==> src/rtl/load_hazard_unit_if.sv <==
// Decode/memory-side signal bundle for the load hazard unit.
// The decode stage drives the instruction fields (master); the hazard unit answers with stalls (slave).
interface load_hazard_unit_if #(
    parameter int NREG = 16,
    parameter int AW   = 4
);
    logic            id_valid;
    logic [AW-1:0]   id_srcA;
    logic [AW-1:0]   id_srcB;
    logic            id_useA;
    logic            id_useB;
    logic [AW-1:0]   id_dest;
    logic            id_we;
    logic            id_isload;
    logic            mem_wait;
    logic            flush;
    logic            stall_if;
    logic            stall_id;
    logic            bubble_ex;
    logic [NREG-1:0] pending;

    modport master (
        output id_valid, id_srcA, id_srcB, id_useA, id_useB,
               id_dest, id_we, id_isload, mem_wait, flush,
        input  stall_if, stall_id, bubble_ex, pending
    );

    modport slave (
        input  id_valid, id_srcA, id_srcB, id_useA, id_useB,
               id_dest, id_we, id_isload, mem_wait, flush,
        output stall_if, stall_id, bubble_ex, pending
    );
endinterface

==> src/rtl/load_hazard_unit.sv <==
// Load-use hazard scoreboard: stalls IF/ID and bubbles EX until an in-flight load is forwardable.
// Optional macro HAZARD_STATS_EN adds a saturating 32-bit count of bubble cycles (stall_count).
module load_hazard_unit #(
    parameter int NREG     = 16,
    parameter int AW       = 4,
    parameter int LOAD_LAT = 2,
    parameter int CW       = 3
) (
    input  logic               clk,
    input  logic               rst,
    load_hazard_unit_if.slave  hz
`ifdef HAZARD_STATS_EN
    ,
    output logic [31:0]        stall_count
`endif
);

    localparam logic [CW-1:0] LAT_INIT = CW'(LOAD_LAT);
    localparam logic [CW-1:0] ONE      = CW'(1);

    logic [CW-1:0] cnt_q [NREG];
    logic [CW-1:0] cnt_d [NREG];

    logic [AW-1:0] srcA;
    logic [AW-1:0] srcB;
    logic [AW-1:0] dest;
    logic          hazA;
    logic          hazB;
    logic          stallRaw;
    logic          issue;
    logic          loadIssue;

    // Hazard detection reads the scoreboard before this cycle's update,
    // so an instruction never waits on its own destination.
    always_comb begin
        srcA      = hz.id_srcA;
        srcB      = hz.id_srcB;
        dest      = hz.id_dest;
        hazA      = hz.id_valid & hz.id_useA & (srcA != '0) & (cnt_q[srcA] != '0);
        hazB      = hz.id_valid & hz.id_useB & (srcB != '0) & (cnt_q[srcB] != '0);
        stallRaw  = hazA | hazB;
        issue     = hz.id_valid & ~stallRaw & ~hz.mem_wait & ~hz.flush;
        loadIssue = issue & hz.id_we & hz.id_isload & (dest != '0);

        hz.stall_if  = stallRaw | hz.mem_wait;
        hz.stall_id  = stallRaw | hz.mem_wait;
        hz.bubble_ex = stallRaw & ~hz.mem_wait;
    end

    always_comb begin
        for (int i = 0; i < NREG; i++) begin
            hz.pending[i] = (cnt_q[i] != '0);
        end
    end

    // A new load overrides the decrement of its destination (WAW reload).
    always_comb begin
        for (int i = 0; i < NREG; i++) begin
            cnt_d[i] = cnt_q[i];
        end
        if (hz.flush) begin
            for (int i = 0; i < NREG; i++) begin
                cnt_d[i] = '0;
            end
        end else if (!hz.mem_wait) begin
            for (int i = 0; i < NREG; i++) begin
                if (cnt_q[i] != '0) begin
                    cnt_d[i] = cnt_q[i] - ONE;
                end
            end
            if (loadIssue) begin
                cnt_d[dest] = LAT_INIT;
            end
        end
        cnt_d[0] = '0;
    end

    always_ff @(posedge clk) begin
        if (rst) begin
            for (int i = 0; i < NREG; i++) begin
                cnt_q[i] <= '0;
            end
        end else begin
            for (int i = 0; i < NREG; i++) begin
                cnt_q[i] <= cnt_d[i];
            end
        end
    end

`ifdef HAZARD_STATS_EN
    logic [31:0] stall_count_q;

    // Survives flush on purpose: it measures lost cycles over the whole run.
    always_ff @(posedge clk) begin
        if (rst) begin
            stall_count_q <= '0;
        end else if (hz.bubble_ex && (stall_count_q != 32'hFFFF_FFFF)) begin
            stall_count_q <= stall_count_q + 32'd1;
        end
    end

    assign stall_count = stall_count_q;
`endif

endmodule

==> src/flat_wrapper.sv <==
// flat-port wrapper written by rule: the top's interface ports become plain ports
module load_hazard_unit_flat 
#(
    parameter int NREG     = 16,
    parameter int AW       = 4,
    parameter int LOAD_LAT = 2,
    parameter int CW       = 3
)
  (clk, rst, hz_id_valid, hz_id_srcA, hz_id_srcB, hz_id_useA, hz_id_useB, hz_id_dest, hz_id_we, hz_id_isload, hz_mem_wait, hz_flush, hz_stall_if, hz_stall_id, hz_bubble_ex, hz_pending);
  load_hazard_unit_if #(.NREG(NREG), .AW(AW)) hz_i ();
  input  logic clk;
  input  logic rst;
  input wire logic [$bits(hz_i.id_valid)-1:0] hz_id_valid;
  input wire logic [$bits(hz_i.id_srcA)-1:0] hz_id_srcA;
  input wire logic [$bits(hz_i.id_srcB)-1:0] hz_id_srcB;
  input wire logic [$bits(hz_i.id_useA)-1:0] hz_id_useA;
  input wire logic [$bits(hz_i.id_useB)-1:0] hz_id_useB;
  input wire logic [$bits(hz_i.id_dest)-1:0] hz_id_dest;
  input wire logic [$bits(hz_i.id_we)-1:0] hz_id_we;
  input wire logic [$bits(hz_i.id_isload)-1:0] hz_id_isload;
  input wire logic [$bits(hz_i.mem_wait)-1:0] hz_mem_wait;
  input wire logic [$bits(hz_i.flush)-1:0] hz_flush;
  output wire logic [$bits(hz_i.stall_if)-1:0] hz_stall_if;
  output wire logic [$bits(hz_i.stall_id)-1:0] hz_stall_id;
  output wire logic [$bits(hz_i.bubble_ex)-1:0] hz_bubble_ex;
  output wire logic [$bits(hz_i.pending)-1:0] hz_pending;
  assign hz_i.id_valid = hz_id_valid;
  assign hz_i.id_srcA = hz_id_srcA;
  assign hz_i.id_srcB = hz_id_srcB;
  assign hz_i.id_useA = hz_id_useA;
  assign hz_i.id_useB = hz_id_useB;
  assign hz_i.id_dest = hz_id_dest;
  assign hz_i.id_we = hz_id_we;
  assign hz_i.id_isload = hz_id_isload;
  assign hz_i.mem_wait = hz_mem_wait;
  assign hz_i.flush = hz_flush;
  assign hz_stall_if = hz_i.stall_if;
  assign hz_stall_id = hz_i.stall_id;
  assign hz_bubble_ex = hz_i.bubble_ex;
  assign hz_pending = hz_i.pending;
  load_hazard_unit #(.NREG(NREG), .AW(AW), .LOAD_LAT(LOAD_LAT), .CW(CW)) u_core (.clk(clk), .rst(rst), .hz(hz_i));
endmodule
==> config.mk <==
export PLATFORM = asap7
export DESIGN_NAME = load_hazard_unit_flat
export DESIGN_NICKNAME = d
export VERILOG_FILES = /design/src/rtl/load_hazard_unit_if.sv /design/src/rtl/load_hazard_unit.sv /design/src/flat_wrapper.sv
export SDC_FILE = /design/constraint.sdc
export NUM_CORES = 1
export LEC_CHECK = 0
export ABC_CLOCK_PERIOD_IN_PS = 410
export BUFFER_PORTS_ARGS = -buffer_cell BUFx3_ASAP7_75t_R
export CAP_MARGIN = 20
export CORE_MARGIN = 1
export CORE_UTILIZATION = 55
export CORNER = TC
export DETAILED_ROUTE_END_ITERATION = 10
export GPL_TIMING_DRIVEN = 0
export HOLD_SLACK_MARGIN = 5.0
export PLACE_DENSITY = 0.74
export SLEW_MARGIN = 20
export SYNTH_ARGS = -nofsm -noshare
export SYNTH_HDL_FRONTEND = slang
export SYNTH_SLANG_ARGS = --single-unit
==> constraint.sdc <==
# times in ps, capacitances in fF
create_clock -name clk -period 410 [get_ports clk]
set_input_delay 82 -clock clk [delete_from_list [all_inputs] [get_ports clk]]
set_output_delay 82 -clock clk [all_outputs]
set_load 1 [all_outputs]
After elaboration in Yosys (flattened, before gate mapping)
Memories as Yosys holds them, arrays and structs flattened.
Index checks and enable logic that the tools add are counted.
{ "totals": {"ff_bits": 0, "ramBits": 48, "in_bits": 21, "out_inout_bits": 19, "elab_cells": 147, "n_memories": 1} }
{ "mem_list": {"columns": ["memory", "words", "word_bits", "read_ports", "rd_clocked_by_memory_dff", "wr", "line", "text"], "rows": [
  ["u_core.cnt_q", 16, 3, 18, 0, 16, "load_hazard_unit.sv:21", "logic [CW-1:0] cnt_q [NREG];"]
]} }
{ "classes": {"add_sub_neg": 15, "magnitude_cmp": 2, "n_mux": 69, "n_bitwise": 38, "reduce_logical": 22} }
{ "ops": {"columns": ["cell", "n"], "rows": [
  ["3-bit 2-to-1 mux", 62],
  ["45-bit 2-to-1 mux", 3],
  ["3-bit nonzero test", 18],
  ["3-bit by 1-bit subtractor with 3-bit output (second input constant)", 15],
  ["30-bit AND", 1],
  ["30-bit NOT", 1],
  ["1-bit bitwise OR", 18],
  ["15-bit bitwise OR", 1],
  ["1-bit AND", 13],
  ["3-bit demux with 4-bit select", 1],
  ["4-bit nonzero test", 3],
  ["5-bit >= comparator (second input constant)", 1],
  ["5-bit by 1-bit less-than comparator with 1-bit output (second input constant)", 1],
  ["4-bit NOT with 5-bit output", 1],
  ["1-bit 2-to-1 mux", 3],
  ["1-bit NOT", 3],
  ["1-bit logical AND", 1]
]} }

Longest topological paths before layout
Gate-level depths: netlist of the first run.
{ "depth": {"word_depth": 15, "ltp_mapped": 9, "mapped_depth_nobuf": 7} }

Worst setup path before layout of the first run
No wires, ideal clock.
{ "synth_path": {"path_type": "input port to output port", "startpoint": "input port hz_id_srcA[1]", "endpoint": "output port hz_stall_if", "arrival_ps": 308.1, "path_slack_ps": 19.9, "path_stages": 9, "path_buffers": 3, "cell_sequence": "BUFx6f AND4x1 AOI211x1 OR3x1 AND5x1 AO21x2 BUFx6f OR3x1 BUFx2"} }
{ "synth_between": {"elab_chain_len": 5, "word_cells_on_any_way": 7} }
{ "synth_lines": {"columns": ["element", "line", "text"], "rows": [
  ["from (decl)", "flat_wrapper.sv:14", "input wire logic [$bits(hz_i.id_srcA)-1:0] hz_id_srcA;"],
  ["memory 16 x 3 bit / 4-bit nonzero test (equally long branches)", null, null],
  ["3-bit nonzero test / 1-bit AND (equally long branches)", "load_hazard_unit.sv:39", "hazA = hz.id_valid & hz.id_useA & (srcA != '0) & (cnt_q[srcA] != '0);"],
  ["1-bit AND (*)", "load_hazard_unit.sv:39", null],
  ["1-bit bitwise OR (*)", "load_hazard_unit.sv:41", "stallRaw = hazA | hazB;"],
  ["1-bit bitwise OR (*)", null, null],
  ["to (decl)", "flat_wrapper.sv:23", "output wire logic [$bits(hz_i.stall_if)-1:0] hz_stall_if;"]
]} }
Every way passes the cells marked *; elsewhere a longest branch is shown, timed or not.

==> results.json, run 1 <==
{
  "synth_seq_cells": 45,
  "cpPeakStageDelay_ps": 72,
  "crit_type": "flip-flop to output port",
  "fmax_mhz": 2453,
  "reg2reg_depth": 9,
  "crit_chain": "AND3x4 > NAND2x1 > OA211x2 > OR3x1 > AND5x2 > OR3x1 > BUFx3",
  "htreeDepth": 2,
  "overflow": 0,
  "async_flop_share_pct": 0,
  "grt_start_max_net_pins": 16,
  "drtIter0Drc": 125,
  "drtPass1Iterations": 4,
  "skew_ps": 8.195,
  "seq_area_frac_synth_pct": 31.29,
  "critPathMaxFanout": 4,
  "dpl.hpwl_um": 743,
  "netlist_instances": 334,
  "drv_cap": 0,
  "clkSinkCount": 45,
  "p_per_area_mw_per_mm2": 5939,
  "tritoncts": "built",
  "cts_buffers": 5,
  "syn_nets": 355,
  "holdWs_ps": 49.74,
  "via_per_inst": 7.857,
  "fin_crit_sh_pct": 99.43,
  "ys.warnings.count": 1,
  "num_vias": 3795,
  "outcome": "finished, final reports clean",
  "final.min_clock_period_ps": 407.7,
  "top_regs": "u_core.cnt_q x45",
  "die_h_um": 10.73,
  "dieWidth_um": 10.73,
  "worstSetupEndpointType": "output port",
  "holdBufCountCts": 0,
  "crit_family": "simple AND/OR/NAND/NOR gates",
  "worstMarginPinSlew_ps": 62.21,
  "cp_common_cell": "OR3x1",
  "nets": 439,
  "synthTopCellsByArea": "DFFHQNx1 31%, AO32x1 8.6%, AOI221x1 5.8%, OA211x2 5.6%, INVx1 5.2%",
  "leakage_nw": 50.67,
  "syn2layout_area_growth_pct": 25.04,
  "synth_top_area_share_pct": 31.29,
  "worstPathArrival_ps": 326,
  "slew_violations": 0,
  "peakVddDrop_mv": 2.347,
  "initial_core_util_pct": 55.82,
  "slew_headroom_pct": 80.56,
  "gp_congestion": 0.5605,
  "track_usage_pct": 11.14,
  "ctsLongestPathBuffers": 2,
  "slowest_stage": "DFFHQNx1",
  "rows": 32,
  "rsz0062_at_grt": "true",
  "cp-start-kind": "flip-flop",
  "path_depth": 7,
  "first_global_vias": 3367,
  "portBuffers": 37,
  "synth_largest_area_cell": "DFFHQNx1",
  "top_register": "u_core.cnt_q",
  "wl_um": 1037,
  "num_antenna_cells": 0,
  "fp.coreArea_um2": 75.12,
  "synth-main-ff-cell": "DFFHQNx1",
  "detail-route-antenna-nets": 0,
  "wl_per_cell_um": 2.147,
  "worst-path-buf-inv": 1,
  "cts-root-buf": "BUFx2",
  "cts.reportedPaths.clkPinSlew_ps": 50,
  "synth_area_per_cell_um2": 0.1255,
  "hold_class": "input pin to flip-flop",
  "io_pins": 40,
  "synth.distinct_cells": 32,
  "post-route-util_pct": 69.80,
  "largest_reg_flops": 45,
  "syn-cell-area_um2": 41.93,
  "drcViolationCount": 0,
  "required_ps": 328,
  "drive_above_1_share_pct": 39.62,
  "grt_pass1_wl_um": 1613,
  "finalSetupViolCount": 0,
  "hold-path-cell-count": 3,
  "finalHoldViolations": 0,
  "clkLatencyLatePin_ps": 60,
  "dieArea_um2": 115.2
}
==> worst min-delay path, cell delays in order <==
cell and delay [ps]:
BUFx3 14, OR3x1 25, OAI21x1 11
==> stage by stage <==
step	setup WS, ps	area [um2]	cells	setup TNS [ps]	power, mW
after global routing	-5.192	52.43	483	-10.29	0.3170
after CTS	2.744	51.79	477	0	0.3097
after global placement	-19.36	47.04	435	-21.26	0.1816
final	2.328	52.43	483	0	0.3114
after detailed placement	-19.77	47.04	435	-21.85	0.1818
after floorplan	19.94	41.93	334	0	0.1672
==> Yosys cell counts (2+ instances only) <==
| cell type | n |
|---|---|
| AND2x2 | 2 |
| AND3x1 | 24 |
| AND4x1 | 17 |
| AND5x1 | 2 |
| AO21x1 | 7 |
| AO32x1 | 31 |
| AOI221x1 | 12 |
| BUFx2 | 19 |
| BUFx6f | 3 |
| DFFHQNx1 | 45 |
| INVx1 | 50 |
| INVx2 | 2 |
| NAND2x1 | 19 |
| NAND3x1 | 5 |
| NAND3x2 | 5 |
| NOR2x1 | 3 |
| NOR3x1 | 2 |
| OA211x2 | 20 |
| OA21x2 | 8 |
| OAI21x1 | 3 |
| OR2x2 | 10 |
| OR3x1 | 20 |
| OR4x1 | 7 |
| OR5x1 | 10 |
==> cells in the final DEF (no fill, tap or decap), types with 5 or more instances in the layout <==
cell type,synthesis,final
OR3x1,20,20
NAND2x1,19,19
AO21x1,7,7
INVx1,50,50
OR2x2,10,10
AOI221x1,12,12
DFFHQNx2,0,5
AND3x1,24,21
NAND3x1,5,5
BUFx2,19,23
NAND3x2,5,5
BUFx3,0,80
AO32x1,31,31
OR5x1,10,10
OR4x1,7,7
AND4x1,17,17
OA21x2,8,8
DFFHQNx1,45,40
OA211x2,20,20
==> power by group <==
part	total (mW)	switching, mW	internal [mW]
Combinational	0.0476	0.0256	0.0220
Clock	0.132	0.0473	0.0847
Sequential	0.132	0.00145	0.130
==> logic make-up after synthesis <==
| logic type | share of synthesized area (%) |
|---|---|
| AND/OR/NAND/NOR | 32.30 |
| AO/OA/AOI/OAI | 26.46 |
| buffers and inverters | 9.840 |
| flip-flops | 31.29 |
| other | 0.1043 |
==> path summary, 6_finish.rpt <==
kind | from | slack, ps | to
max | u_core.cnt_q[4][0] | 2 | hz_stall_id
min | rst | 50 | u_core.cnt_q[8][1]
max reg2reg | u_core.cnt_q[4][0] | 62 | u_core.cnt_q[5][1]
min reg2reg | u_core.cnt_q[12][2] | 76 | u_core.cnt_q[12][1]
==> metal layers <==
layer | vias to the layer above | wire, um | GRT usage (%)
M1 | 1429 | - | -
M2 | 2021 | 374 | 26.78
M3 | 312 | 508 | 22.61
M4 | 33 | 130 | 2.439
M5 | 0 | 24 | 2.348
M6 | 0 | 0 | 0
M7 | - | 0 | 0
==> area by class of cell <==
type                    instances  area, um2
multi-input cells             214      24.89
fillers                       426      22.69
flip-flops and latches         45      13.19
repair buffers                 80      6.998
inverters                      52      2.304
well taps                      64      1.866
clock buffers                   8      1.677
plain buffers                  19      1.458
tie cells                       1    0.04374
==> what timing repair did <==
item	in CTS	in global routing
resized for setup	8	2
pin swaps	12	4
hold endpoints to repair	0	0
setup buffers	39	6
setup endpoints to repair	3	2
Note: power is estimated with default switching activity, not from simulation.
==> run 2: changes to the inputs <==
--- a/config.mk
+++ b/config.mk
@@ -11,6 +11,7 @@
 export CORE_MARGIN = 1
 export CORE_UTILIZATION = 55
 export CORNER = TC
+export CTS_BUF_LIST = BUFx8_ASAP7_75t_R
 export DETAILED_ROUTE_END_ITERATION = 10
 export GPL_TIMING_DRIVEN = 0
 export HOLD_SLACK_MARGIN = 5.0
==> run 2 against run 1 <==
Against the previous run:
- critical path depth grew 1
- first-iteration DRC count shrank 44%
- design area shrank 3.3%
- largest power group unchanged
- sequential share of layout area grew 0.85 points
- non-clock buffer count shrank 12
==> results.json, run 2 (same netlist as run 1, synthesis figures left out) <==
{
  "outcome": "finished, final reports clean",
  "clkSinkCount": 45,
  "design_area_um2": 50.71,
  "leakage_nw": 47.14,
  "worst-path-buf-inv": 3,
  "holdBufCountCts": 0,
  "track_usage_pct": 10.99,
  "wl_um": 1022,
  "m4_usage_pct": 2.475,
  "nets": 427,
  "via_per_inst": 7.953,
  "critPathMaxFanout": 5,
  "final_cell_mix": "68 x BUFx3, 50 x INVx1, 40 x DFFHQNx1",
  "fin_crit_sh_pct": 98.32,
  "crit_chain": "NAND3x2 > BUFx3 > AND3x1 > OR4x1 > AND5x2 > BUFx3 > OA21x2 > BUFx3",
  "gp_congestion": 0.5605,
  "hold-path-cell-count": 1,
  "slew_violations": 0,
  "largest_reg_flops": 45,
  "skew_ps": 3.491,
  "htreeDepth": 2,
  "dieArea_um2": 115.2,
  "final.min_clock_period_ps": 403.1,
  "drtPass1Iterations": 4,
  "num_antenna_cells": 0,
  "m3_usage_pct": 22.80,
  "fp.coreArea_um2": 75.12,
  "finalSetupViolCount": 0,
  "clkLatencyLatePin_ps": 50,
  "cpPeakStageDelay_ps": 75,
  "grt_start_max_net_pins": 16,
  "worstPathArrival_ps": 321,
  "placed_area_um2": 47.04,
  "finalHoldViolations": 0,
  "cts_buffers": 5,
  "final.fill_count": 432,
  "initial_core_util_pct": 55.82,
  "path_depth": 8,
  "grt_pass1_wl_um": 1589,
  "cp-start-kind": "flip-flop",
  "finalSetupTns_ps": 0,
  "top_regs": "u_core.cnt_q x45",
  "crit_type": "flip-flop to output port",
  "required_ps": 328,
  "drive_above_1_share_pct": 37.35,
  "hold_class": "flip-flop to flip-flop",
  "fmax_mhz": 2481,
  "peakVddDrop_mv": 2.401,
  "rows": 32,
  "cp_common_cell": "BUFx3",
  "reg2reg_depth": 9,
  "dpl.hpwl_um": 743,
  "p_per_area_mw_per_mm2": 5370,
  "drv_cap": 0,
  "grt_busiest_layer": "M2",
  "slowest_stage": "DFFHQNx2",
  "cts.reportedPaths.clkPinSlew_ps": 18,
  "use_m2_pct": 26.16,
  "syn2layout_area_growth_pct": 20.93,
  "drcViolationCount": 0,
  "tritoncts": "built",
  "crit_family": "simple AND/OR/NAND/NOR gates",
  "holdWs_ps": 67.61,
  "detail-route-antenna-nets": 0,
  "worstSetupEndpointType": "output port",
  "io_pins": 40,
  "die_h_um": 10.73,
  "drtIter0Drc": 70,
  "first_global_vias": 3309,
  "worstMarginPinSlew_ps": 60.21,
  "final_common_cell": "BUFx3",
  "p_total_uw": 272.3,
  "dieWidth_um": 10.73,
  "overflow": 0,
  "top_register": "u_core.cnt_q",
  "slew_headroom_pct": 81.18,
  "portBuffers": 37,
  "num_vias": 3746,
  "cts-root-buf": "BUFx8",
  "wl_per_cell_um": 2.170,
  "ctsLongestPathBuffers": 2
}
-- run 2: what timing repair did --
item,in CTS,in global routing
pin swaps,5,6
setup buffers,25,6
setup endpoints to repair,3,2
gates resized for setup,7,0
-- run 2: path summary, 6_finish.rpt --
path | startpoint | endpoint | slack, ps
max | u_core.cnt_q[3][0] | hz_bubble_ex | 7
min | u_core.cnt_q[13][1] | u_core.cnt_q[13][1] | 68
max reg2reg | u_core.cnt_q[5][1] | u_core.cnt_q[8][0] | 60
min reg2reg | u_core.cnt_q[13][1] | u_core.cnt_q[13][1] | 68
-- run 2: per-layer routing --
layer  up-vias  wire length (um)
M3         288               511
M4          25               123
M6           0                 0
M7           -                 0
M5           0                15
M1        1405                 -
M2        2028               370
-- run 2: area by class of cell --
class                   instances  area (um2)  area share [%]
repair buffers                 68       5.949           11.73
well taps                      64       1.866           3.680
tie cells                       1     0.04374         0.08626
multi-input cells             214       24.76           48.82
inverters                      52       2.304           4.543
flip-flops and latches         45       13.19           26.02
clock inverters                 3      0.2624          0.5175
plain buffers                  19       1.458           2.875
clock buffers                   5      0.8748           1.725
-- run 2: report_power, final --
part           switching [mW]  internal, mW
Clock                  0.0475        0.0452
Combinational          0.0253        0.0212
Sequential            0.00163         0.131
-- run 2: metrics by stage --
step / setup slack, ps / utilization [%] / cells
final: 6.902 / 67.51 / 471
after global routing: -0.03286 / 67.51 / 471
after CTS: 0.03009 / 66.91 / 466
after detailed placement: -19.77 / 62.62 / 435
after global placement: -19.36 / 62.62 / 435
after floorplan: 19.94 / - / 334
==> run 3: changes to the inputs <==
--- a/config.mk
+++ b/config.mk
@@ -8,14 +8,16 @@
 export ABC_CLOCK_PERIOD_IN_PS = 410
 export BUFFER_PORTS_ARGS = -buffer_cell BUFx3_ASAP7_75t_R
 export CAP_MARGIN = 20
+export CELL_PAD_IN_SITES_DETAIL_PLACEMENT = 1
+export CELL_PAD_IN_SITES_GLOBAL_PLACEMENT = 1
 export CORE_MARGIN = 1
-export CORE_UTILIZATION = 55
+export CORE_UTILIZATION = 47
 export CORNER = TC
 export CTS_BUF_LIST = BUFx8_ASAP7_75t_R
 export DETAILED_ROUTE_END_ITERATION = 10
 export GPL_TIMING_DRIVEN = 0
 export HOLD_SLACK_MARGIN = 5.0
-export PLACE_DENSITY = 0.74
+export PLACE_DENSITY = 0.79
 export SLEW_MARGIN = 20
 export SYNTH_ARGS = -nofsm -noshare
 export SYNTH_HDL_FRONTEND = slang
==> run 3 against run 2 <==
Against the previous run:
- sequential cell count unchanged
- core utilization down 8.1 points
- design area rose by 1.0%
- non-clock buffer count increased by 5
- final cell count up 1.7%
==> results.json, run 3 (same netlist as run 1, synthesis figures left out) <==
{
  "overflow": 0,
  "ctsLongestPathBuffers": 2,
  "p_total_uw": 268.3,
  "worstSetupEndpointType": "output port",
  "drcViolationCount": 0,
  "fp.coreArea_um2": 86.26,
  "finalSetupViolCount": 0,
  "grt_pass1_wl_um": 1832,
  "setup_ws_ps": 10.33,
  "slowest_stage": "DFFHQNx1",
  "required_ps": 328,
  "fmax_mhz": 2502,
  "syn2layout_area_growth_pct": 22.15,
  "cpPeakStageDelay_ps": 65,
  "via_per_inst": 7.766,
  "wl_m4_um": 103,
  "leakage_nw": 48.16,
  "outcome": "finished, final reports clean",
  "cp-start-kind": "flip-flop",
  "holdBufCountCts": 0,
  "cts-root-buf": "BUFx8",
  "drtIter0Drc": 81,
  "dr_wl_m3_um": 588,
  "dieWidth_um": 11.45,
  "cts_buffers": 5,
  "final_common_cell": "BUFx3",
  "worstMarginPinSlew_ps": 62.88,
  "initial_core_util_pct": 48.61,
  "drv_cap": 0,
  "fin_crit_sh_pct": 97.48,
  "clkLatencyLatePin_ps": 49,
  "grt_start_max_net_pins": 14,
  "critPathMaxFanout": 4,
  "crit_type": "flip-flop to output port",
  "first_global_vias": 3591,
  "detail-route-antenna-nets": 0,
  "drive_above_1_share_pct": 38.44,
  "slew_violations": 0,
  "num_vias": 3720,
  "worstPathArrival_ps": 318,
  "final.min_clock_period_ps": 399.7,
  "num_antenna_cells": 0,
  "dpl.hpwl_um": 823.9,
  "holdWs_ps": 67.32,
  "top_register": "u_core.cnt_q",
  "hold_class": "flip-flop to flip-flop",
  "dpl_worst_slack_ps": -21.41,
  "drt-m2-wl_um": 449,
  "peakVddDrop_mv": 1.377,
  "rows": 34,
  "slew_headroom_pct": 80.35,
  "p_per_area_mw_per_mm2": 5239,
  "cts.reportedPaths.clkPinSlew_ps": 18,
  "placed_area_um2": 47.15,
  "tritoncts": "built",
  "portBuffers": 37,
  "finalHoldViolations": 0,
  "htreeDepth": 2,
  "skew_ps": 2.917,
  "design_area_um2": 51.22,
  "top_regs": "u_core.cnt_q x45",
  "nets": 432,
  "crit_chain": "NAND3x1 > AND3x1 > OR3x1 > AND5x1 > AO21x2 > BUFx6f > OA21x2 > BUFx3",
  "drtPass1Iterations": 4,
  "track_usage_pct": 10.80,
  "largest_reg_flops": 45,
  "clkSinkCount": 45,
  "post-route-util_pct": 59.38,
  "final_cell_mix": "72 x BUFx3, 50 x INVx1, 39 x DFFHQNx1",
  "dieArea_um2": 131.0,
  "wl_um": 1162,
  "gp_congestion": 0.5451,
  "io_pins": 40,
  "wl_per_cell_um": 2.426,
  "rsz0062_at_grt": "false",
  "die_h_um": 11.45
}
run 3: cell count changes in the layout (fill, tap and decap cells not counted), sizes merged:
cell  before  now
BUF       92   97
INV       55   54
run 3: metrics by stage:
stage	cells	TNS, ps
floorplan	334	0
global placement	439	-23.75
detailed placement	439	-25.01
global route	479	0
CTS	479	0
finish	479	0
run 3: cell type report:
| cell class | count | area, um2 |
|---|---|---|
| fill | 655 | 35.04 |
| timing repair buffer | 73 | 6.444 |
| inverter | 52 | 2.304 |
| buffer | 19 | 1.458 |
| clock buffer | 5 | 0.8748 |
| sequential | 45 | 13.21 |
| clock inverter | 2 | 0.1312 |
| tap | 68 | 1.983 |
| multi-input combinational | 214 | 24.77 |
| tie | 1 | 0.04374 |
run 3: path summary, 6_finish.rpt:
check / from / endpoint / slack (ps) / depth (start not counted)
setup reg to reg: u_core.cnt_q[13][0] / u_core.cnt_q[10][2] / 41 / 10
hold / removal: u_core.cnt_q[11][1] / u_core.cnt_q[11][1] / 67 / 1
hold reg to reg: u_core.cnt_q[11][1] / u_core.cnt_q[11][1] / 67 / 1
setup / recovery: u_core.cnt_q[10][1] / hz_bubble_ex / 10 / 8
run 3: critical path: cells and delay by family, from the launching register on:
kind / cells / cell delay (ps)
compound gates: 2 / 43
buf+inv: 2 / 36
flops: 1 / 65
simple gates: 4 / 122
run 3: what timing repair did:
item | 4_1_cts | 5_1_grt
resized for setup | 9 | 0
setup endpoints to repair | 3 | 0
setup buffers | 36 | 0
run 3: routing by layer:
metal | vias to the layer above | share of wire (%) | GRT usage, %
M5 | 0 | 1.7 | 2.146
M4 | 23 | 8.9 | 1.924
M2 | 2081 | 39 | 24.65
M7 | - | 0 | 0
M1 | 1415 | - | -
M3 | 201 | 51 | 23.26
M6 | 0 | 0 | 0
run 3: power by group:
group	internal, mW	switching (mW)
Clock	0.0433	0.0437
Sequential	0.132	0.00159
Combinational	0.0218	0.0262
Total	0.197	0.0715
